--- src/rtl/elpis_uart_rx.sv ---
// elpis_uart_rx: parametrised UART receiver with a first-word-fall-through
// receive FIFO and sticky framing / parity / overflow error flags.
//
// Ports:
//   clock      in   system clock, rising edge
//   resetb     in   asynchronous active-low reset
//   ser_rx     in   serial input, idle high, asynchronous to clock
//   rd_en      in   pop strobe (ignored when the FIFO is empty)
//   rd_data    out  head-of-FIFO character, valid while rd_valid
//   rd_valid   out  FIFO not empty
//   fifo_count out  occupied FIFO entries
//   frame_err  out  sticky: a stop bit was sampled low
//   parity_err out  sticky: parity mismatch on an otherwise good frame
//   overflow   out  sticky: character arrived while the FIFO was full
//   clear_err  in   clears the three sticky flags
module elpis_uart_rx #(
    parameter int CLKS_PER_BIT = 4167,
    parameter int DATA_BITS    = 8,
    parameter int PARITY       = 0,
    parameter int STOP_BITS    = 1,
    parameter int FIFO_DEPTH   = 16
) (
    input  logic                          clock,
    input  logic                          resetb,
    input  logic                          ser_rx,
    input  logic                          rd_en,
    output logic [DATA_BITS-1:0]          rd_data,
    output logic                          rd_valid,
    output logic [$clog2(FIFO_DEPTH):0]   fifo_count,
    output logic                          frame_err,
    output logic                          parity_err,
    output logic                          overflow,
    input  logic                          clear_err
);

    localparam int CW = $clog2(CLKS_PER_BIT);
    localparam int AW = $clog2(FIFO_DEPTH);

    localparam logic [CW-1:0] BIT_LAST  = CW'(CLKS_PER_BIT - 1);
    localparam logic [CW-1:0] HALF_LAST = CW'(CLKS_PER_BIT / 2 - 1);
    localparam logic [CW-1:0] CNT_ONE   = CW'(1);
    localparam logic [3:0]    DATA_LAST = 4'(DATA_BITS - 1);
    localparam logic [3:0]    STOP_LAST = 4'(STOP_BITS - 1);
    localparam logic [AW-1:0] PTR_ONE   = AW'(1);
    localparam logic [AW:0]   DEPTH     = (AW + 1)'(FIFO_DEPTH);
    localparam logic [AW:0]   COUNT_ONE = (AW + 1)'(1);
    localparam logic          PAR_ODD   = (PARITY == 1) ? 1'b1 : 1'b0;

    typedef enum logic [2:0] {
        ST_IDLE   = 3'd0,
        ST_START  = 3'd1,
        ST_DATA   = 3'd2,
        ST_PARITY = 3'd3,
        ST_STOP   = 3'd4,
        ST_BREAK  = 3'd5
    } state_t;

    // Parity bit the transmitter should have sent for a given character.
    function automatic logic expected_parity(input logic [DATA_BITS-1:0] d,
                                             input logic odd);
        return odd ? ~(^d) : (^d);
    endfunction

    logic                 sync1_r;
    logic                 rx_sync_r;
    state_t               state_r;
    logic [CW-1:0]        cnt_r;
    logic [3:0]           idx_r;
    logic [DATA_BITS-1:0] shift_r;
    logic                 bad_par_r;

    logic [DATA_BITS-1:0] mem_r [FIFO_DEPTH];
    logic [AW-1:0]        rd_ptr_r;
    logic [AW-1:0]        wr_ptr_r;
    logic [AW:0]          count_r;
    logic [DATA_BITS-1:0] rd_data_r;
    logic                 rd_valid_r;
    logic                 frame_err_r;
    logic                 parity_err_r;
    logic                 overflow_r;

    logic                 bit_done_s;
    logic                 push_s;
    logic                 frame_ev_s;
    logic                 parity_ev_s;
    logic                 pop_s;
    logic                 full_s;
    logic                 wr_s;
    logic                 overflow_ev_s;
    logic [AW-1:0]        rd_ptr_nx_s;
    logic [AW:0]          count_nx_s;
    logic [DATA_BITS-1:0] head_nx_s;

    // Two-flop synchroniser; idles high so reset never looks like a start bit.
    always_ff @(posedge clock or negedge resetb) begin
        if (!resetb) begin
            sync1_r   <= 1'b1;
            rx_sync_r <= 1'b1;
        end else begin
            sync1_r   <= ser_rx;
            rx_sync_r <= sync1_r;
        end
    end

    assign bit_done_s = (cnt_r == BIT_LAST);

    // Stop-bit outcome decode: push, frame error or parity error.
    always_comb begin
        push_s      = 1'b0;
        frame_ev_s  = 1'b0;
        parity_ev_s = 1'b0;
        if ((state_r == ST_STOP) && bit_done_s) begin
            if (!rx_sync_r) begin
                frame_ev_s = 1'b1;
            end else if (idx_r == STOP_LAST) begin
                if (bad_par_r) begin
                    parity_ev_s = 1'b1;
                end else begin
                    push_s = 1'b1;
                end
            end else begin
                push_s = 1'b0;
            end
        end else begin
            push_s = 1'b0;
        end
    end

    // Receive FSM: start validation, data shift, parity check, stop bits, break wait.
    always_ff @(posedge clock or negedge resetb) begin
        if (!resetb) begin
            state_r   <= ST_IDLE;
            cnt_r     <= {CW{1'b0}};
            idx_r     <= 4'd0;
            shift_r   <= {DATA_BITS{1'b0}};
            bad_par_r <= 1'b0;
        end else begin
            case (state_r)
                ST_IDLE: begin
                    cnt_r     <= {CW{1'b0}};
                    idx_r     <= 4'd0;
                    bad_par_r <= 1'b0;
                    state_r   <= rx_sync_r ? ST_IDLE : ST_START;
                end
                ST_START: begin
                    // Mid start bit: a high line here was only a glitch.
                    if (cnt_r == HALF_LAST) begin
                        cnt_r   <= {CW{1'b0}};
                        state_r <= rx_sync_r ? ST_IDLE : ST_DATA;
                    end else begin
                        cnt_r <= cnt_r + CNT_ONE;
                    end
                end
                ST_DATA: begin
                    if (bit_done_s) begin
                        cnt_r   <= {CW{1'b0}};
                        shift_r <= {rx_sync_r, shift_r[DATA_BITS-1:1]};
                        if (idx_r == DATA_LAST) begin
                            idx_r   <= 4'd0;
                            state_r <= (PARITY != 0) ? ST_PARITY : ST_STOP;
                        end else begin
                            idx_r <= idx_r + 4'd1;
                        end
                    end else begin
                        cnt_r <= cnt_r + CNT_ONE;
                    end
                end
                ST_PARITY: begin
                    if (bit_done_s) begin
                        cnt_r     <= {CW{1'b0}};
                        bad_par_r <= (rx_sync_r != expected_parity(shift_r, PAR_ODD));
                        state_r   <= ST_STOP;
                    end else begin
                        cnt_r <= cnt_r + CNT_ONE;
                    end
                end
                ST_STOP: begin
                    if (bit_done_s) begin
                        cnt_r <= {CW{1'b0}};
                        if (!rx_sync_r) begin
                            state_r <= ST_BREAK;
                        end else if (idx_r == STOP_LAST) begin
                            state_r <= ST_IDLE;
                        end else begin
                            idx_r <= idx_r + 4'd1;
                        end
                    end else begin
                        cnt_r <= cnt_r + CNT_ONE;
                    end
                end
                ST_BREAK: begin
                    // A held-low line reports one frame error, not a stream of them.
                    state_r <= rx_sync_r ? ST_IDLE : ST_BREAK;
                end
                default: begin
                    state_r <= ST_IDLE;
                end
            endcase
        end
    end

    assign pop_s         = rd_en && (count_r != {(AW + 1){1'b0}});
    assign full_s        = (count_r == DEPTH);
    assign wr_s          = push_s && (!full_s || pop_s);
    assign overflow_ev_s = push_s && full_s && !pop_s;
    assign rd_ptr_nx_s   = pop_s ? (rd_ptr_r + PTR_ONE) : rd_ptr_r;

    // Next occupancy and next head; the head bypasses memory when it is the slot being written.
    always_comb begin
        count_nx_s = count_r;
        head_nx_s  = mem_r[rd_ptr_nx_s];
        case ({wr_s, pop_s})
            2'b10:   count_nx_s = count_r + COUNT_ONE;
            2'b01:   count_nx_s = count_r - COUNT_ONE;
            default: count_nx_s = count_r;
        endcase
        if (wr_s && (rd_ptr_nx_s == wr_ptr_r)) begin
            head_nx_s = shift_r;
        end else begin
            head_nx_s = mem_r[rd_ptr_nx_s];
        end
    end

    // FIFO storage, pointers and registered head/valid/count.
    always_ff @(posedge clock or negedge resetb) begin
        if (!resetb) begin
            for (int i = 0; i < FIFO_DEPTH; i++) begin
                mem_r[i] <= {DATA_BITS{1'b0}};
            end
            rd_ptr_r   <= {AW{1'b0}};
            wr_ptr_r   <= {AW{1'b0}};
            count_r    <= {(AW + 1){1'b0}};
            rd_data_r  <= {DATA_BITS{1'b0}};
            rd_valid_r <= 1'b0;
        end else begin
            if (wr_s) begin
                mem_r[wr_ptr_r] <= shift_r;
                wr_ptr_r        <= wr_ptr_r + PTR_ONE;
            end
            rd_ptr_r   <= rd_ptr_nx_s;
            count_r    <= count_nx_s;
            rd_data_r  <= head_nx_s;
            rd_valid_r <= (count_nx_s != {(AW + 1){1'b0}});
        end
    end

    // Sticky error flags; a fresh event outranks clear_err in the same cycle.
    always_ff @(posedge clock or negedge resetb) begin
        if (!resetb) begin
            frame_err_r  <= 1'b0;
            parity_err_r <= 1'b0;
            overflow_r   <= 1'b0;
        end else begin
            frame_err_r  <= frame_ev_s    | (frame_err_r  & ~clear_err);
            parity_err_r <= parity_ev_s   | (parity_err_r & ~clear_err);
            overflow_r   <= overflow_ev_s | (overflow_r   & ~clear_err);
        end
    end

    assign rd_data    = rd_data_r;
    assign rd_valid   = rd_valid_r;
    assign fifo_count = count_r;
    assign frame_err  = frame_err_r;
    assign parity_err = parity_err_r;
    assign overflow   = overflow_r;

endmodule

--- config.mk ---
export PLATFORM = ihp-sg13g2
export DESIGN_NAME = elpis_uart_rx
export DESIGN_NICKNAME = d
export VERILOG_FILES = /design/src/rtl/elpis_uart_rx.sv
export SDC_FILE = /design/constraint.sdc
export NUM_CORES = 1
export LEC_CHECK = 0
export BUFFER_PORTS_ARGS = -buffer_cell sg13g2_buf_2
export CAP_MARGIN = 30
export CORE_ASPECT_RATIO = 0.5
export CORE_MARGIN = 25
export CORE_UTILIZATION = 35
export DETAILED_ROUTE_END_ITERATION = 8
export HOLD_SLACK_MARGIN = 0.06
export SYNTH_ARGS = -nofsm -noshare
export SYNTH_HDL_FRONTEND = slang
export SYNTH_SLANG_ARGS = --single-unit
--- constraint.sdc ---
create_clock -name clock -period 2 [get_ports clock]
set_clock_uncertainty 0.15 [all_clocks]
set_input_delay 0.2 -clock clock [delete_from_list [all_inputs] [get_ports clock]]
set_output_delay 0.2 -clock clock [all_outputs]
set_load 0.05 [all_outputs]
--- ihp-sg13g2_excerpts/config.mk ---
# Some lines of ihp-sg13g2/config.mk
# The design's config.mk overrides what is set with ?=.
export DONT_USE_CELLS += \
sg13g2_lgcp_1 \
sg13g2_sighold \
sg13g2_slgcp_1 \
sg13g2_dfrbp_2
export MIN_ROUTING_LAYER    ?= Metal2
export MAX_ROUTING_LAYER    ?= Metal5
--- ihp-sg13g2_excerpts/tech.lef ---
# Some lines of ihp-sg13g2/lef/sg13g2_tech.lef
LAYER Metal1
  TYPE ROUTING ;
  DIRECTION HORIZONTAL ;
  PITCH 0.42 ;
  WIDTH 0.16 ;
END Metal1
LAYER Metal2
  TYPE ROUTING ;
  DIRECTION VERTICAL ;
  PITCH 0.48 ;
  WIDTH 0.20 ;
END Metal2
LAYER Metal3
  TYPE ROUTING ;
  DIRECTION HORIZONTAL ;
  PITCH 0.42 ;
  WIDTH 0.20 ;
END Metal3
LAYER Metal4
  TYPE ROUTING ;
  DIRECTION VERTICAL ;
  PITCH 0.48 ;
  WIDTH 0.20 ;
END Metal4
LAYER Metal5
  TYPE ROUTING ;
  DIRECTION HORIZONTAL ;
  PITCH 0.42 ;
  WIDTH 0.20 ;
END Metal5
# Some lines of ihp-sg13g2/lef/sg13g2_stdcell.lef
SITE CoreSite
  CLASS CORE ;
  SIZE 0.48 BY 3.78 ;
END CoreSite
--- ihp-sg13g2_excerpts/setRC.tcl ---
# Some lines of ihp-sg13g2/setRC.tcl
# kohm/um and pF/um, for estimates until the routed wires are extracted.
set_layer_rc -layer Metal2 -resistance 2.53519E-03 -capacitance 1.69121E-04
set_layer_rc -layer Metal3 -resistance 1.54329E-03 -capacitance 1.82832E-04
set_layer_rc -layer Metal4 -resistance 6.31424E-04 -capacitance 1.66454E-04
set_layer_rc -layer Metal5 -resistance 6.84051E-04 -capacitance 8.57431E-05
set_wire_rc -signal -resistance 2.07259E-03 -capacitance 1.73072E-04
set_wire_rc -clock -resistance 2.48603E-03 -capacitance 1.44812E-04
--- ihp-sg13g2_excerpts/cells.lib ---
/* An excerpt, not the whole library; the values are those that the flow read. It holds, for a
   selection of cell families, the type with the most instances after synthesis (run 1). It also
   covers part of the worst setup path after layout (run 1). Some of that path's arcs have their
   delay table, with only the index points near the path's slews and loads. Where several tables fit
   an arc's edges, the slowest sets its delay; tables that set no delay on this path are left out.
   Everything else is left out. */
/* ihp-sg13g2/lib/sg13g2_stdcell_typ_1p20V_25C.lib */
library (sg13g2_stdcell_typ_1p20V_25C) {
  delay_model : table_lookup;
  capacitive_load_unit (1,pf);
  leakage_power_unit : "1pW";
  time_unit : "1ns";
  voltage_unit : "1V";
  nom_temperature : 25;
  nom_voltage : 1.2;
  operating_conditions (sg13g2_stdcell_typ_1p20V_25C) {
    process : 1;
    temperature : 25;
    voltage : 1.2;
  }
  lu_table_template (TIMING_DELAY_7x7ds1) {
    variable_1 : input_net_transition;
    variable_2 : total_output_net_capacitance;
  }
  cell (sg13g2_a22oi_1) {
    area : 10.8486;
    pin (Y) {
      direction : "output";
      function : "!((A1*A2)+(B1*B2))";
      max_capacitance : 0.3;
      timing () {
        related_pin : "B2";
        timing_sense : negative_unate;
        timing_type : combinational;
        when : "(A1 * !A2)";
        cell_fall (TIMING_DELAY_7x7ds1) {
          index_1 ("0.0966, 0.174");
          index_2 ("0.001, 0.0234");
          values ( \
            "0.0598503, 0.170419", \
            "0.0741788, 0.206527" \
          );
        }
      }
    }
    pin (A1) {
      direction : "input";
      capacitance : 0.00310361;
      rise_capacitance : 0.00308057;
      fall_capacitance : 0.00312665;
    }
    pin (A2) {
      direction : "input";
      capacitance : 0.00309569;
      rise_capacitance : 0.00314706;
      fall_capacitance : 0.00304433;
    }
    pin (B1) {
      direction : "input";
      capacitance : 0.00303787;
      rise_capacitance : 0.00317505;
      fall_capacitance : 0.0029007;
    }
    pin (B2) {
      direction : "input";
      capacitance : 0.00301539;
      rise_capacitance : 0.00307879;
      fall_capacitance : 0.002952;
    }
  }
  cell (sg13g2_buf_2) {
    area : 9.072;
    pin (X) {
      direction : "output";
      function : "A";
      max_capacitance : 0.6;
      timing () {
        related_pin : "A";
        timing_sense : positive_unate;
        timing_type : combinational;
        cell_rise (TIMING_DELAY_7x7ds1) {
          index_1 ("0.0186, 0.0966");
          index_2 ("0.001, 0.0468");
          values ( \
            "0.0560683, 0.126202", \
            "0.0935084, 0.164723" \
          );
        }
      }
    }
    pin (A) {
      direction : "input";
      capacitance : 0.00261926;
      rise_capacitance : 0.002663;
      fall_capacitance : 0.00257552;
    }
  }
  cell (sg13g2_dfrbpq_1) {
    area : 48.9888;
    cell_leakage_power : 510.516;
    pin (Q) {
      direction : "output";
      function : "IQ";
      max_capacitance : 0.3;
    }
    pin (CLK) {
      direction : "input";
      capacitance : 0.00276968;
      rise_capacitance : 0.00296935;
      fall_capacitance : 0.00253673;
    }
    pin (D) {
      direction : "input";
      capacitance : 0.00141962;
      rise_capacitance : 0.00140953;
      fall_capacitance : 0.00142972;
    }
    pin (RESET_B) {
      direction : "input";
      capacitance : 0.00508666;
      rise_capacitance : 0.00509659;
      fall_capacitance : 0.00507838;
    }
    ff (IQ,IQN) {
      clear : "RESET_B'";
      clocked_on : "CLK";
      next_state : "D";
    }
  }
  cell (sg13g2_inv_1) {
    area : 5.4432;
    cell_leakage_power : 63.0032;
    pin (Y) {
      direction : "output";
      function : "!(A)";
      max_capacitance : 0.3;
      timing () {
        related_pin : "A";
        timing_sense : negative_unate;
        timing_type : combinational;
        cell_fall (TIMING_DELAY_7x7ds1) {
          index_1 ("0.0186, 0.0966, 0.174");
          index_2 ("0.001, 0.0234");
          values ( \
            "0.0198838, 0.0721482", \
            "0.0396842, 0.11785", \
            "0.0504068, 0.151895" \
          );
        }
      }
    }
    pin (A) {
      direction : "input";
      capacitance : 0.00286745;
      rise_capacitance : 0.0029192;
      fall_capacitance : 0.00281571;
    }
  }
  cell (sg13g2_mux2_1) {
    area : 18.144;
    cell_leakage_power : 246.339;
    pin (X) {
      direction : "output";
      function : "(!S*A0)+(S*A1)";
      max_capacitance : 0.3;
    }
    pin (A0) {
      direction : "input";
      capacitance : 0.00278055;
      rise_capacitance : 0.00282301;
      fall_capacitance : 0.00273808;
    }
    pin (A1) {
      direction : "input";
      capacitance : 0.00288461;
      rise_capacitance : 0.0029269;
      fall_capacitance : 0.00284232;
    }
    pin (S) {
      direction : "input";
      capacitance : 0.00505031;
      rise_capacitance : 0.00509659;
      fall_capacitance : 0.00500403;
    }
  }
  cell (sg13g2_nand2_1) {
    area : 7.2576;
    cell_leakage_power : 81.2456;
    pin (Y) {
      direction : "output";
      function : "!(A*B)";
      max_capacitance : 0.3;
    }
    pin (A) {
      direction : "input";
      capacitance : 0.00288593;
      rise_capacitance : 0.00292764;
      fall_capacitance : 0.00284422;
    }
    pin (B) {
      direction : "input";
      capacitance : 0.00297812;
      rise_capacitance : 0.00309603;
      fall_capacitance : 0.0028602;
    }
  }
  cell (sg13g2_nand3_1) {
    area : 9.072;
    pin (Y) {
      direction : "output";
      function : "!(A*B*C)";
      max_capacitance : 0.3;
      timing () {
        related_pin : "A";
        timing_sense : negative_unate;
        timing_type : combinational;
        cell_fall (TIMING_DELAY_7x7ds1) {
          index_1 ("0.0186, 0.0966");
          index_2 ("0.001, 0.0234");
          values ( \
            "0.0439296, 0.180243", \
            "0.0694206, 0.217081" \
          );
        }
      }
      timing () {
        related_pin : "B";
        timing_sense : negative_unate;
        timing_type : combinational;
        cell_fall (TIMING_DELAY_7x7ds1) {
          index_1 ("0.0966, 0.174");
          index_2 ("0.001, 0.0234, 0.039");
          values ( \
            "0.0793009, 0.223065, 0.316535", \
            "0.0964369, 0.254611, 0.349713" \
          );
        }
      }
    }
    pin (A) {
      direction : "input";
      capacitance : 0.00287977;
      rise_capacitance : 0.00291574;
      fall_capacitance : 0.0028438;
    }
    pin (B) {
      direction : "input";
      capacitance : 0.00300949;
      rise_capacitance : 0.00311491;
      fall_capacitance : 0.00290407;
    }
    pin (C) {
      direction : "input";
      capacitance : 0.00297917;
      rise_capacitance : 0.00310025;
      fall_capacitance : 0.00285809;
    }
  }
  cell (sg13g2_o21ai_1) {
    area : 9.072;
    cell_leakage_power : 126.64;
    pin (Y) {
      direction : "output";
      function : "!((A1+A2)*B1)";
      max_capacitance : 0.3;
      timing () {
        related_pin : "B1";
        timing_sense : negative_unate;
        timing_type : combinational;
        when : "(!A1 * A2)";
        cell_rise (TIMING_DELAY_7x7ds1) {
          index_1 ("0.0186, 0.0966");
          index_2 ("0.001, 0.0234, 0.039");
          values ( \
            "0.0262113, 0.103863, 0.156151", \
            "0.049992, 0.147256, 0.200681" \
          );
        }
      }
    }
    pin (A1) {
      direction : "input";
      capacitance : 0.00337155;
      rise_capacitance : 0.00346418;
      fall_capacitance : 0.00327892;
    }
    pin (A2) {
      direction : "input";
      capacitance : 0.0033406;
      rise_capacitance : 0.00352754;
      fall_capacitance : 0.00315366;
    }
    pin (B1) {
      direction : "input";
      capacitance : 0.00320963;
      rise_capacitance : 0.00329962;
      fall_capacitance : 0.00311964;
    }
  }
}
* Yosys cells after proc, flatten, opt, wreduce, memory -nomap -nowiden
Cells that the tools add are included.
** Word-level totals
- Register bits :: 184
- Input port bits :: 5
- Output and inout bits :: 17
- Logic and storage cells :: 134
** Cells by class
- Add/sub/neg operators :: 6
- $lt $le $gt $ge :: 3
- Eq/ne operators :: 21
- Muxes and demuxes :: 41
- Bitwise operators :: 9
- Reductions and logical operators :: 23
** Operators with widths (number)
- 128-bit bitwise mux :: 1
- 13-bit one-hot mux with 3 select lines :: 1
- 8-bit binary-select mux with 4-bit select :: 1
- 8-bit demux with 4-bit select :: 1
- 8-bit 2-to-1 mux :: 4
- 13-bit 2-to-1 mux :: 2
- 3-bit 2-to-1 mux :: 8
- 4-bit 2-to-1 mux :: 6
- 3-bit one-hot mux with 6 select lines :: 1
- 2-bit inequality test (second input constant) :: 7
- 13-bit by 1-bit adder with 13-bit output (second input constant) :: 1
- 13-bit by 12-bit == test with 1-bit output (second input constant) :: 1
- 13-bit == test (second input constant) :: 1
- 4-bit by 1-bit adder with 4-bit output (second input constant) :: 3
- 1-bit 2-to-1 mux :: 12
- 4-bit one-hot mux with 3 select lines :: 1
- 5-bit greater-or-equal comparator (second input constant) :: 2
- 4-bit NOT with 5-bit output :: 2
- 5-bit one-hot mux with 2 select lines :: 1
- 5-bit nonzero test :: 2
- 8-bit XOR reduction :: 1
- 1-bit logical AND :: 7
- 3-bit by 2-bit == test with 1-bit output (second input constant) :: 2
- 3-bit == test (second input constant) :: 2
- other kinds (26) :: 33

* Depth between registers and ports, before layout
Gate-level depths: netlist (run 1).
- Depth in word-level cells :: 8
- Mapped depth :: 12
- Mapped depth without buffers :: 8

* Least setup slack after synthesis (run 1)
No wires, ideal clock.
- Path type :: register to register
- From :: register count_r[1], in the netlist fifo_count[1]
- To :: register rd_data_r[0], in the netlist rd_data[0]
- Library setup time :: 120 ps
- Arrival :: 1723 ps
- Data required time :: 1730 ps
- Path slack :: 8 ps
- Cell stages (with the launch flop) :: 12
- Buffers on the path :: 4
- Clock period less this slack :: 1992 ps
- Cells stage by stage :: dfrbpq_1 -> buf_16 -> or4_1 -> buf_4 -> o21ai_1 -> xnor2_1 -> buf_2 -> buf_1 -> mux2_1 -> a22oi_1 -> nand4_1 -> nand3_1
** Between the ends
- Cells in the longest elaborated chain, start to end :: 8
- Elaborated cells on any way between the ends :: 14
- Classes of those cells :: eq/ne (2); mux (5); bitwise (1); reduce/logical (6)
** Ends and longest elaborated chain
- start, declared :: RTL line 75 : logic [AW:0] count_r;
- start signal, assigned :: RTL line 232 : count_r <= {(AW + 1){1'b0}};
- start signal, assigned :: RTL line 241 : count_r <= count_nx_s;
- 5-bit nonzero test :: RTL line 202 : assign pop_s = rd_en && (count_r != {(AW + 1){1'b0}});
- 1-bit logical AND :: RTL line 202
- 4-bit 2-to-1 mux :: RTL line 206 : assign rd_ptr_nx_s = pop_s ? (rd_ptr_r + PTR_ONE) : rd_ptr_r;
- 4-bit NOT with 5-bit output (not written as such) :: RTL line 220 : head_nx_s = mem_r[rd_ptr_nx_s];
- 8-bit binary-select mux with 4-bit select :: RTL line 220
- 8-bit 2-to-1 mux (not written as such) (2 in series) :: RTL line 220
- 8-bit 2-to-1 mux (*) :: RTL line 217 : if (wr_s && (rd_ptr_nx_s == wr_ptr_r)) begin
- named net head_nx_s[0] :: RTL line 92 : logic [DATA_BITS-1:0] head_nx_s;
- end signal, assigned :: RTL line 233 : rd_data_r <= {DATA_BITS{1'b0}};
- end signal, assigned :: RTL line 242 : rd_data_r <= head_nx_s;
- end, declared :: RTL line 76 : logic [DATA_BITS-1:0] rd_data_r;
The timed path passes the listed nets; every way through them passes the cells marked *. The select of a mux whose other input is x is not followed.
A chain may end at the register's enable or synchronous reset.

* Worst setup path after layout (run 1)
- From :: input rd_en
- To :: register rd_data_r[4], in the netlist rd_data[4]
** Between the ends
- Cells in the longest elaborated chain, start to end :: 7
- Elaborated cells on any way between the ends :: 11
- Classes of those cells :: eq/ne (1); mux (5); bitwise (1); reduce/logical (4)
** Ends and longest elaborated chain
- start, declared :: RTL line 26 : input logic rd_en,
- 1-bit logical AND (*) :: RTL line 202
- 4-bit 2-to-1 mux :: RTL line 206
- 4-bit NOT with 5-bit output (not written as such) :: RTL line 220
- 8-bit binary-select mux with 4-bit select :: RTL line 220
- 8-bit 2-to-1 mux (not written as such) (2 in series) :: RTL line 220
- 8-bit 2-to-1 mux (*) :: RTL line 217
- named net head_nx_s[4] :: RTL line 92
Marked as above.

* The excerpt's cells in the synthesized netlist (run 1)
** Cells by type
- dfrbpq_1 :: number 184, area of all instances 9013.9 um^2
- mux2_1 :: number 159, area of all instances 2884.9 um^2
- nand2_1 :: number 59, area of all instances 428.2 um^2
- inv_1 :: number 57, area of all instances 310.3 um^2
- o21ai_1 :: number 40, area of all instances 362.9 um^2
- nand3_1 :: number 33, area of all instances 299.4 um^2
- buf_2 :: number 20, area of all instances 181.4 um^2
- a22oi_1 :: number 15, area of all instances 162.7 um^2
- types not in the excerpt (29) :: number 291, area of all instances 3634.2 um^2
- total :: number 858, area of all instances 17278.0 um^2

* Worst setup path after layout (run 1), arc by arc
Extracted parasitics: loads include the wires, and delays are computed at the effective capacitance, not at the whole load.
** Start of the path
- Path type :: input to register
- Arrival at the input port :: 0.2000 ns
** Arcs
- dlygate4sd3_1 :: timing arc A->X, transitions rise->rise, input wire delay 0.0000 ns, input slew 0.0000 ns, fanout 1, output load 0.0034 pF, arc delay 0.3437 ns, output arrival 0.5437 ns
- buf_2 :: timing arc A->X, transitions rise->rise, input wire delay 0.0000 ns, input slew 0.0359 ns, fanout 6, output load 0.0318 pF, arc delay 0.1113 ns, output arrival 0.6550 ns
- inv_1 :: timing arc A->Y, transitions rise->fall, input wire delay 0.0008 ns, input slew 0.0742 ns, fanout 3, output load 0.0129 pF, arc delay 0.0715 ns, output arrival 0.7273 ns
- a21oi_1 :: timing arc B1->Y, transitions fall->rise, input wire delay 0.0000 ns, input slew 0.0555 ns, fanout 2, output load 0.0122 pF, arc delay 0.1258 ns, output arrival 0.8531 ns
- buf_1 :: timing arc A->X, transitions rise->rise, input wire delay 0.0001 ns, input slew 0.1263 ns, fanout 3, output load 0.0129 pF, arc delay 0.1264 ns, output arrival 0.9796 ns
- buf_1 :: timing arc A->X, transitions rise->rise, input wire delay 0.0001 ns, input slew 0.0629 ns, fanout 7, output load 0.0339 pF, arc delay 0.1635 ns, output arrival 1.1432 ns
- nand3_1 :: timing arc B->Y, transitions rise->fall, input wire delay 0.0004 ns, input slew 0.1439 ns, fanout 1, output load 0.0055 pF, arc delay 0.1207 ns, output arrival 1.2643 ns
- o21ai_1 :: timing arc B1->Y, transitions fall->rise, input wire delay 0.0000 ns, input slew 0.0859 ns, fanout 1, output load 0.0085 pF, arc delay 0.0783 ns, output arrival 1.3427 ns
- buf_1 :: timing arc A->X, transitions rise->rise, input wire delay 0.0001 ns, input slew 0.1184 ns, fanout 7, output load 0.0413 pF, arc delay 0.2046 ns, output arrival 1.5474 ns
- a22oi_1 :: timing arc B2->Y, transitions rise->fall, input wire delay 0.0015 ns, input slew 0.1735 ns, fanout 1, output load 0.0109 pF, arc delay 0.1323 ns, output arrival 1.6812 ns
- nand4_1 :: timing arc C->Y, transitions fall->rise, input wire delay 0.0002 ns, input slew 0.1572 ns, fanout 1, output load 0.0053 pF, arc delay 0.0962 ns, output arrival 1.7775 ns
- nand3_1 :: timing arc A->Y, transitions rise->fall, input wire delay 0.0000 ns, input slew 0.0683 ns, fanout 1, output load 0.0089 pF, arc delay 0.1106 ns, output arrival 1.8882 ns
** At the end point
- Arrival :: 1.8883 ns
- Data required time :: 1.9934 ns
- Path slack :: 0.1050 ns

==> results of run 1 <==
[cells in the final DEF, fill, tap and decap left out, drive strengths merged]
cell type / Yosys / routed
a21o: 7 / 7
a21oi: 30 / 30
a221oi: 4 / 4
a22oi: 15 / 15
and2: 18 / 18
and3: 5 / 5
and4: 5 / 5
buf: 83 / 210
dfrbpq: 184 / 184
dlygate4sd3: 0 / 4
inv: 60 / 68
mux2: 159 / 159
mux4: 16 / 16
nand2: 59 / 59
nand2b: 9 / 9
nand3: 33 / 33
nand3b: 7 / 7
nand4: 17 / 17
nor2: 31 / 31
nor2b: 9 / 9
nor3: 17 / 17
nor4: 5 / 5
o21ai: 40 / 40
or2: 5 / 5
or3: 7 / 7
or4: 4 / 4
xnor2: 24 / 24
xor2: 5 / 5
[power by group]
| group | internal (W) | switching (W) |
|---|---|---|
| combinational | 0.00140 | 0.00150 |
| sequential | 0.00525 | 0.000121 |
| clock | 0.00356 | 0.00138 |
| total | 0.0102 | 0.00299 |
[sequential cells by signal, summed over array words and instances, names as in the netlist, 3 cells and up]
register	cells
rd_ptr_r	4
shift_r	8
mem_r	128
wr_ptr_r	4
cnt_r	13
rd_data	8
fifo_count	5
state_r	3
idx_r	4
[worst paths after layout]
check,to,start,slack [ns]
max,rd_data[4],rd_en,0.11
max reg2reg,rd_data[4],fifo_count[1],0.11
max in group asynchronous,mem_r[46],resetb,1.03
min,mem_r[24],resetb,0.05
min in group clock,mem_r[19],mem_r[19],0.15
min reg2reg,mem_r[19],mem_r[19],0.15
[layer usage]
metal / share of wire / track usage / vias to the layer above / routed length [µm]
Metal5: 0 / 0 / - / 0
Metal4: 0.027 / 0.00114 / 0 / 847
Metal3: 0.44 / 0.0860 / 143 / 13900
Metal2: 0.53 / 0.138 / 3258 / 16800
Metal1: - / - / 3401 / -
[cells by family (layout without fill, tap and decap cells)]
kind of cell / count (synthesis) / count (layout)
buffers and inverters: 143 / 282
AND/OR/NAND/NOR: 231 / 231
flip-flops: 184 / 184
AO/OA/AOI/OAI: 96 / 96
multiplexers: 175 / 175
XOR/XNOR: 29 / 29
[cell type report]
class | instances | area [µm²]
inverter | 60 | 339
clock buffer | 49 | 2220
timing repair buffer | 165 | 1530
fill | 2809 | 28400
clock inverter | 8 | 43.5
multi-input combinational | 531 | 7030
sequential | 184 | 9010
[critical path, cell delays in order]
cell and delay, ns:
dlygate4sd3_1 0.34, buf_2 0.11, inv_1 0.07, a21oi_1 0.13, buf_1 0.13, buf_1 0.16
nand3_1 0.12, o21ai_1 0.08, buf_1 0.20, a22oi_1 0.13, nand4_1 0.10, nand3_1 0.11
[synth_stat cells, types with 5 or more instances]
master / number
or3_1: 7
and4_1: 5
dfrbpq_1: 184
buf_8: 5
xor2_1: 5
mux4_1: 16
buf_4: 18
and2_1: 18
nand3b_1: 7
mux2_1: 159
buf_2: 20
or2_1: 5
a22oi_1: 15
a21oi_1: 30
a21o_1: 7
nand2_1: 59
inv_1: 57
xnor2_1: 24
nand2b_1: 9
o21ai_1: 40
nor3_1: 14
nand3_1: 33
buf_1: 38
nor2b_1: 9
nor2_1: 30
nand4_1: 17
[repair_timing]
item                                    4_1_cts  5_1_grt
endpoints found under the hold margin         6        0
endpoints found under the setup margin        0      117
gates resized for setup                       0       13
hold buffers                                  4        0
setup buffers                                 0        5
[per-stage QoR]
| stage | worst slack (ns) | TNS [ns] | cell area [µm²] | util |
|---|---|---|---|---|
| after floorplan | 0.00791 | 0 | 17300 | - |
| after global placement | 0.0545 | 0 | 17700 | 0.365 |
| after detailed placement | 0.0384 | 0 | 17700 | 0.365 |
| after CTS | 0.0311 | 0 | 20000 | 0.413 |
| after global routing | -0.00514 | -0.00514 | 20200 | 0.415 |
| final | 0.105 | 0 | 20200 | 0.415 |
==> metrics, run 1 <==
status=finished, violations left; failing checks=max-fanout violations; final-stage net count=about 1,000; Worst-Skew Late Latency=roughly 0.29 ns; CTS tree=built; Critical Path End Type=register; drt first pass iters=4; final-report setup violation count=0; Vias=a little under 7,000; post-route clock period utilization=0.947; Yosys reg bits=between 150 and 200; PortBufs=21; mux contribution to synthesized area=0.202; H-tree depth=5; sequential fraction of the synthesis area=0.522; first-pass GRT wire length=a little under 50,000 µm; share of cells above drive strength 1=0.121; Post-Route WL=31,500 µm; top post-synthesis cells by area=dfrbpq_1, mux2_1, mux4_1; Crit Path Class=in -> reg; Die Ht=roughly 210 µm; initial DRC count=roughly 340; dpl hpwl=between 20,000 and 25,000 µm; Post-Synthesis Cells=~860; Compound-Gate Fraction of Synth Area=0.0547; root buffer cell=buf_16; Initial Util=0.356; f_max=approximately 0.53 GHz; Simple-Gate Fraction of Synth Area=0.124; RSZ-0062 raised after global routing=true; global route overflow=0; io pins=22; Post-Syn Nets=863; core area=48,600 µm²; Pwr Total=~0.013 W; TritonCTS Sinks=184; Placer Congestion=0.462; WHS=roughly 0.055 ns; Synth area leader=dfrbpq_1; P per Cell Area=~650 nW/µm²; worst slew pin tran=around 0.47 ns; R2R depth=10; count of cell types in the netlist=37; Crit Path Max Fanout=7; via/cell ratio=6.82; main combinational cell family by area after synthesis=multiplexers; initial antenna violation count=0; tap cells=0; die area=75,400 µm²; Avg Cell Area, Syn=just over 20 µm²; Leak Pwr=slightly below 2000 nW; YS warnings=1; Final Hold Viols=0; TritonCTS Buffers=between 40 and 50; fin cells=roughly 1,000; Inst Count DP=931; Arr. time, crit path=1.89 ns; die span in x=364 µm; Synth Flop Type=dfrbpq_1; cell area after synthesis=around 17,000 µm²; # rows=around 40; DR WL/cell=between 30 and 40 µm; XOR/XNOR Fraction of Synth Area=0.0244; Yosys top cell area share=0.522; Final Max Tran Viols=0; Routed Antenna Nets=0; CP Launch Type=input pin; DRC viols=0; pin count of the biggest net entering global routing=17; max-fanout violation count=1; Max-Cap Viols=0; Area Overhead vs Synth=16.8%; Worst EP required=between 1.5 and 2 ns; Global Route Usage Sum=0.0548; worst-case vdd ir drop=12,200 µV; Hold/Removal Path Class=in -> async; Ant. Diodes=0; Slew HR=0.814; clk buf depth=3; clock-pin transition on the worst setup and hold timing paths=about 0.020 ns; number of global-route vias before repair=~7,100; min cycle time layout=1.89 ns
Note: power is estimated with default switching activity, not from simulation.
==> run 2: changes to the inputs <==
Settings changed: ABC_AREA from default to 1.
==> run 2 against run 1 <==
Net effect:
- the run still ends with max-fanout violations unresolved
- clock power about the same
- setup slack better by 0.028 ns
- synthesized cell count up 29%
- sequential cell count unchanged
- routed wire length up 10%
- worst hold slack better by 0.078 ns
- cell count up 27%
- sequential power up 1%
- non-clock buffer count up 23
- clock-buffer cell count unchanged
- critical path type is now reg -> reg
- critical endpoint is now rd_data[3]
- largest power group unchanged
==> metrics, run 2 <==
Die Ht=approximately 210 µm; XOR/XNOR Fraction of Synth Area=0.0178; Reg2Reg Launch Point=fifo_count[0]; status=finished, violations left; drt first pass iters=4; P per Cell Area=roughly 660 nW/µm²; most common cell in the netlist=nand2_1; sequential fraction of the synthesis area=0.526; first-pass GRT wire length=about 54,000 µm; Post-Route WL=34,800 µm; top post-synthesis cells by area=dfrbpq_1, nand2_1, o21ai_1; Yosys reg bits=between 150 and 200; min cycle time layout=approximately 1.9 ns; grt peak-use layer=Metal2; Global Route Metal3 Usage=0.0982; Routed Antenna Nets=0; Max-Cap Viols=0; worst-case vdd ir drop=20,200 µV; Final Max Tran Viols=0; f_max=0.536 GHz; Post-Synthesis Cells=1,108; final core occ=0.420; die span in x=363 µm; mux contribution to synthesized area=0; clk buf depth=3; main combinational cell family by area after synthesis=simple AND/OR/NAND/NOR gates; root buffer cell=buf_16; Compound-Gate Fraction of Synth Area=0.0926; hold wc startpoint=mem_r[13]; Ant. Diodes=0; pin count of the biggest net entering global routing=17; finished layout cell area=20,300 µm²; Yosys top cell area share=0.526; R2R depth=12; H-tree depth=5; largest registers=mem_r: 128 flops, cnt_r: 13 flops; # rows=approximately 40; Worst path slowest cell=dfrbpq_1; Simple-Gate Fraction of Synth Area=0.293; Synth Flop Type=dfrbpq_1; cell area after synthesis=roughly 17,000 µm²; final-report setup violation count=0; Global Route Usage Sum=0.0608; YS warnings=1; worst path cell trace=nor2_2, nand3_1, nand3_1, buf_2, xnor2_1, buf_1, buf_1, nand3_1, nand3_1, nand2_1, nand2_1, nand2_1; fin cells=about 1,300; commonest non-fill, non-tap cell in the layout=nand2_1; CP Launch Type=register; Initial Util=0.354; Slew HR=0.866; commonest cells after routing, fill and taps aside=nand2_1, dfrbpq_1, o21ai_1, nand3_1, buf_1; initial DRC count=roughly 360; routing usage on Metal4=0.00120; max FFs per register=128; worst slew pin tran=roughly 0.34 ns; Hold Crit Depth=2; DR WL/cell=27.4 µm; final-stage net count=1,270; Hold Path Sink=mem_r[13]; via/cell ratio=roughly 6.3; Synth area leader=dfrbpq_1; Inst Count DP=1,205; Placer Congestion=0.477; Metal2 Resource Use GR=0.149; Crit Path Class=reg -> reg; Post-synth top cells=nand2_1, dfrbpq_1, o21ai_1; cell repeated most along the worst path=nand3_1; CTS tree=built; die area=roughly 75,000 µm²; global route overflow=0; io pins=22; Worst EP required=between 2 and 2.5 ns; Worst path max stage delay=0.21 ns; max-fanout violation count=1; Critical Path End Type=register; Avg Cell Area, Syn=approximately 15 µm²; setup TNS=0 ns; Crit Path Max Fanout=8; initial antenna violation count=0; Hold/Removal Path Class=reg -> reg; Vias=about 8,000; reg2reg end=rd_data[3]; Arr. time, crit path=roughly 1.9 ns; DRC viols=0; RSZ-0062 raised after global routing=false; PortBufs=21; Worst R2R Setup Slack=approximately 0.13 ns; Final Hold Viols=0; TritonCTS Sinks=between 150 and 200; dpl hpwl=26,500 µm; Area Overhead vs Synth=18.4%; count of cell types in the netlist=27; failing checks=max-fanout violations; post-route clock period utilization=0.934; clock-pin transition on the worst setup and hold timing paths=approximately 0.020 ns; share of cells above drive strength 1=0.129; Reg with most FFs=mem_r; number of global-route vias before repair=roughly 8,200; tap cells=0; Post-DP Area=about 18,000 µm²; Post-Syn Nets=approximately 1,100; core area=just under 50,000 µm²; Worst-Skew Late Latency=about 0.29 ns; TritonCTS Buffers=49; Leak Pwr=1880 nW
## run 2: how the worst max path moves through the flow
stage / cells past startpoint / start / to
floorplan: 13 / fifo_count[4] / rd_data[0]
global placement: 12 / cnt_r[1] / mem_r[89]
detailed placement: 12 / cnt_r[1] / mem_r[95]
CTS: 12 / cnt_r[1] / mem_r[89]
global route: 12 / fifo_count[0] / rd_data[3]
finish: 12 / fifo_count[0] / rd_data[3]
## run 2: layer usage
| layer | vias to the layer above | wire (µm) |
|---|---|---|
| Metal5 | - | 0 |
| Metal4 | 0 | 698 |
| Metal3 | 138 | 15500 |
| Metal2 | 3735 | 18600 |
| Metal1 | 4107 | - |
## run 2: cell type report
class	count	area (µm²)
Inverter	77	432
Clock buffer	49	2220
Sequential cell	184	9020
Timing Repair Buffer	188	1650
Multi-Input combinational cell	765	6920
Clock inverter	8	43.5
Fill cell	2920	28100
## run 2: through the flow
stage | hold slack (ns) | total power, W | worst slack (ns)
final | 0.133 | 0.0133 | 0.133
after global routing | 0.148 | 0.0138 | 0.00961
after CTS | 0.137 | 0.0133 | 0.0775
after detailed placement | 0.0367 | 0.00837 | 0.0901
after global placement | 0.0378 | 0.00832 | 0.122
after floorplan | 0.0336 | 0.00749 | 0.293
## run 2: power breakdown
group,switching (W),internal (W)
registers,0.000115,0.00533
logic,0.00193,0.00105
clock network,0.00137,0.00356
## run 2: what timing repair did
item / 4_1_cts / 5_1_grt
endpoints found under the hold margin: 5 / 0
setup buffers: 0 / 6
gates resized for setup: 0 / 10
setup endpoints to repair: 0 / 24
hold buffers: 3 / 0
## run 2: kinds of logic (layout without fill, tap and decap cells)
kind of cell	after synthesis	after routing
and+or+nand+nor	570	570
DFF	184	184
AOI/OAI and AO/OA	174	174
buffers and inverters	159	322
xor gates and xnor gates	21	21
## run 2: worst max-delay path: cells and delay by family, from the launching register on
kind          cells  cell delay (ns)
buf+inv           3             0.41
simple gates      8             0.80
flops             1             0.21
xor+xnor          1             0.18
==> run 3: changes to the inputs <==
Settings changed: CELL_PAD_IN_SITES_DETAIL_PLACEMENT from default to 1, CELL_PAD_IN_SITES_GLOBAL_PLACEMENT from default to 1, PLACE_DENSITY_LB_ADDON from default to 0.1, SLEW_MARGIN from default to 10.
==> run 3 against run 2 <==
Net effect:
- the flow still finishes with violations (max-fanout violations)
- sequential share of layout area is 0.75 points lower
- critical path depth is 2 higher
- core utilization is 0.72 points higher
- power is 1.9% higher
- highest routed layer unchanged
- final area is 1.7% higher
- clock-buffer cell count stayed put
- via count is 0.20% higher
- routed wire length is 17% higher
- non-clock buffer count is 24 higher
==> metrics, run 3 (synthesis results as in run 2) <==
Leak Pwr=1750 nW; final-report setup violation count=0; Hold/Removal Path Class=reg -> reg; Final Max Tran Viols=0; max-fanout violation count=1; Worst-Skew Late Latency=around 0.30 ns; grt peak-use layer=Metal2; Crit Path Max Fanout=7; final-stage net count=between 1,000 and 1,500; CTS tree=built; commonest non-fill, non-tap cell in the layout=nand2_1; cell repeated most along the worst path=nand2_1; clk buf depth=3; Arr. time, crit path=1.89 ns; Crit Path Class=reg -> reg; io pins=22; routing usage on Metal4=0.00103; Ant. Diodes=0; drt first pass iters=5; first-pass GRT wire length=62,200 µm; Crit path max-delay family=simple AND/OR/NAND/NOR gates; pin count of the biggest net entering global routing=17; global route overflow=0; Vias=between 7,000 and 8,000; DRT Metal2 WL=~21,000 µm; DRC viols=0; number of global-route vias before repair=between 8,000 and 9,000; Die Ht=slightly above 200 µm; Post-Route WL=between 40,000 and 50,000 µm; f_max=about 0.54 GHz; core area=just under 50,000 µm²; PortBufs=21; Pwr Total=between 0.01 and 0.015 W; share of cells above drive strength 1=0.148; fin cells=between 1,000 and 1,500; initial DRC count=between 300 and 400; initial antenna violation count=0; TritonCTS Buffers=between 40 and 50; Initial Util=0.354; commonest cells after routing, fill and taps aside=nand2_1, dfrbpq_1, o21ai_1, nand3_1, buf_1; DR WL/cell=31.6 µm; RSZ-0062 raised after global routing=true; Routed Antenna Nets=0; Global Route Usage Sum=0.0724; failing checks=max-fanout violations; Inst Count DP=1,219; Worst path max stage delay=around 0.19 ns; Final Hold Viols=0; CP Launch Type=register; clock-pin transition on the worst setup and hold timing paths=roughly 0.02 ns; Metal2 Resource Use GR=0.167; TritonCTS Sinks=184; root buffer cell=buf_16; min cycle time layout=approximately 1.9 ns; dpl hpwl=31,300 µm; Slew HR=0.851; Max-Cap Viols=0; post-route clock period utilization=0.933; P per Cell Area=between 600 and 700 nW/µm²; Worst EP required=2.02 ns; Routed Metal4 length=roughly 460 µm; H-tree depth=5; Area Overhead vs Synth=20.4%; Reg2Reg Launch Point=fifo_count[2]; via/cell ratio=about 6; worst-case vdd ir drop=about 15,000 µV; die area=74,900 µm²; Global Route Metal3 Usage=0.126; register area=9020 µm²; tap cells=0; die span in x=around 360 µm; Critical Path End Type=register; max FFs per register=128; worst path cell trace=nor2_2, nand3_1, nand2_1, nand2b_1, nand2_1, buf_4, buf_4, buf_2, nand3_1, nand3_1, nand3_1, nand2_1, nand2_1, nand2_1; Metal3 WL post-DR=19,300 µm; status=finished, violations left; worst slew pin tran=~0.37 ns; combined area of the multi-input logic cells=around 7000 µm²; Placer Congestion=about 0.46; Reg with most FFs=mem_r; largest registers=mem_r: 128 flops, cnt_r: 13 flops; Worst path slowest cell=dfrbpq_2; Fill cells=about 3,300; origin of the worst setup path=fifo_count[2]; hold wc startpoint=mem_r[40]; Worst Path Buf+Inv=3; # rows=between 40 and 50
==> run 3: repair_timing <==
action / CTS / global route
gates resized for setup: 2 / 35
hold buffers: 3 / 0
endpoints found under the setup margin: 2 / 54
setup buffers: 0 / 16
pin swaps: 0 / 13
endpoints found under the hold margin: 5 / 0
==> run 3: report_power, final <==
group	switching [W]	internal [W]
sequential	0.000120	0.00533
clock	0.00141	0.00356
combinational	0.00203	0.00116
==> run 3: worst register-to-register path, stage by stage, from the launching register on <==
cell,delay [ns]
dfrbpq_2,0.19
nor2_2,0.07
nand3_1,0.17
nand2_1,0.10
nand2b_1,0.08
nand2_1,0.08
buf_4,0.15
buf_4,0.12
buf_2,0.10
nand3_1,0.09
nand3_1,0.08
nand3_1,0.19
nand2_1,0.07
nand2_1,0.06
nand2_1,0.04
==> run 3: path summary, 6_finish.rpt <==
path                         endpoint  slack [ns]  cells after the start
max reg2reg                rd_data[6]        0.13                     14
min                         mem_r[40]        0.13                      2
max in group asynchronous  rd_data[0]        1.00                      4
min reg2reg                 mem_r[40]        0.13                      2
min in group asynchronous   mem_r[51]        0.19                      2
max                        rd_data[6]        0.13                     14
==> run 3: metal layers <==
layer	up-vias	share of wire
Metal5	-	0
Metal4	0	0.011
Metal3	54	0.47
Metal2	3778	0.52
Metal1	4164	-
==> run 3: layout make-up <==
| class | instances | area share |
|---|---|---|
| Clock buffer | 49 | 0.108 |
| Clock inverter | 8 | 0.00211 |
| Inverter | 77 | 0.0210 |
| Multi-Input combinational cell | 765 | 0.336 |
| Sequential cell | 184 | 0.437 |
| Timing Repair Buffer | 212 | 0.0958 |
==> run 3: stage by stage <==
stage	setup TNS, ns	hold slack [ns]	area [µm²]	utilization	setup slack, ns
after floorplan	0	0.0336	17100	-	0.293
after global placement	-0.00343	0.0534	18000	0.373	-0.00343
after detailed placement	-0.0793	0.0546	18000	0.373	-0.0454
after CTS	0	0.133	20400	0.421	0.00696
after global routing	-0.279	0.147	20600	0.427	-0.0379
final	0	0.134	20600	0.427	0.133
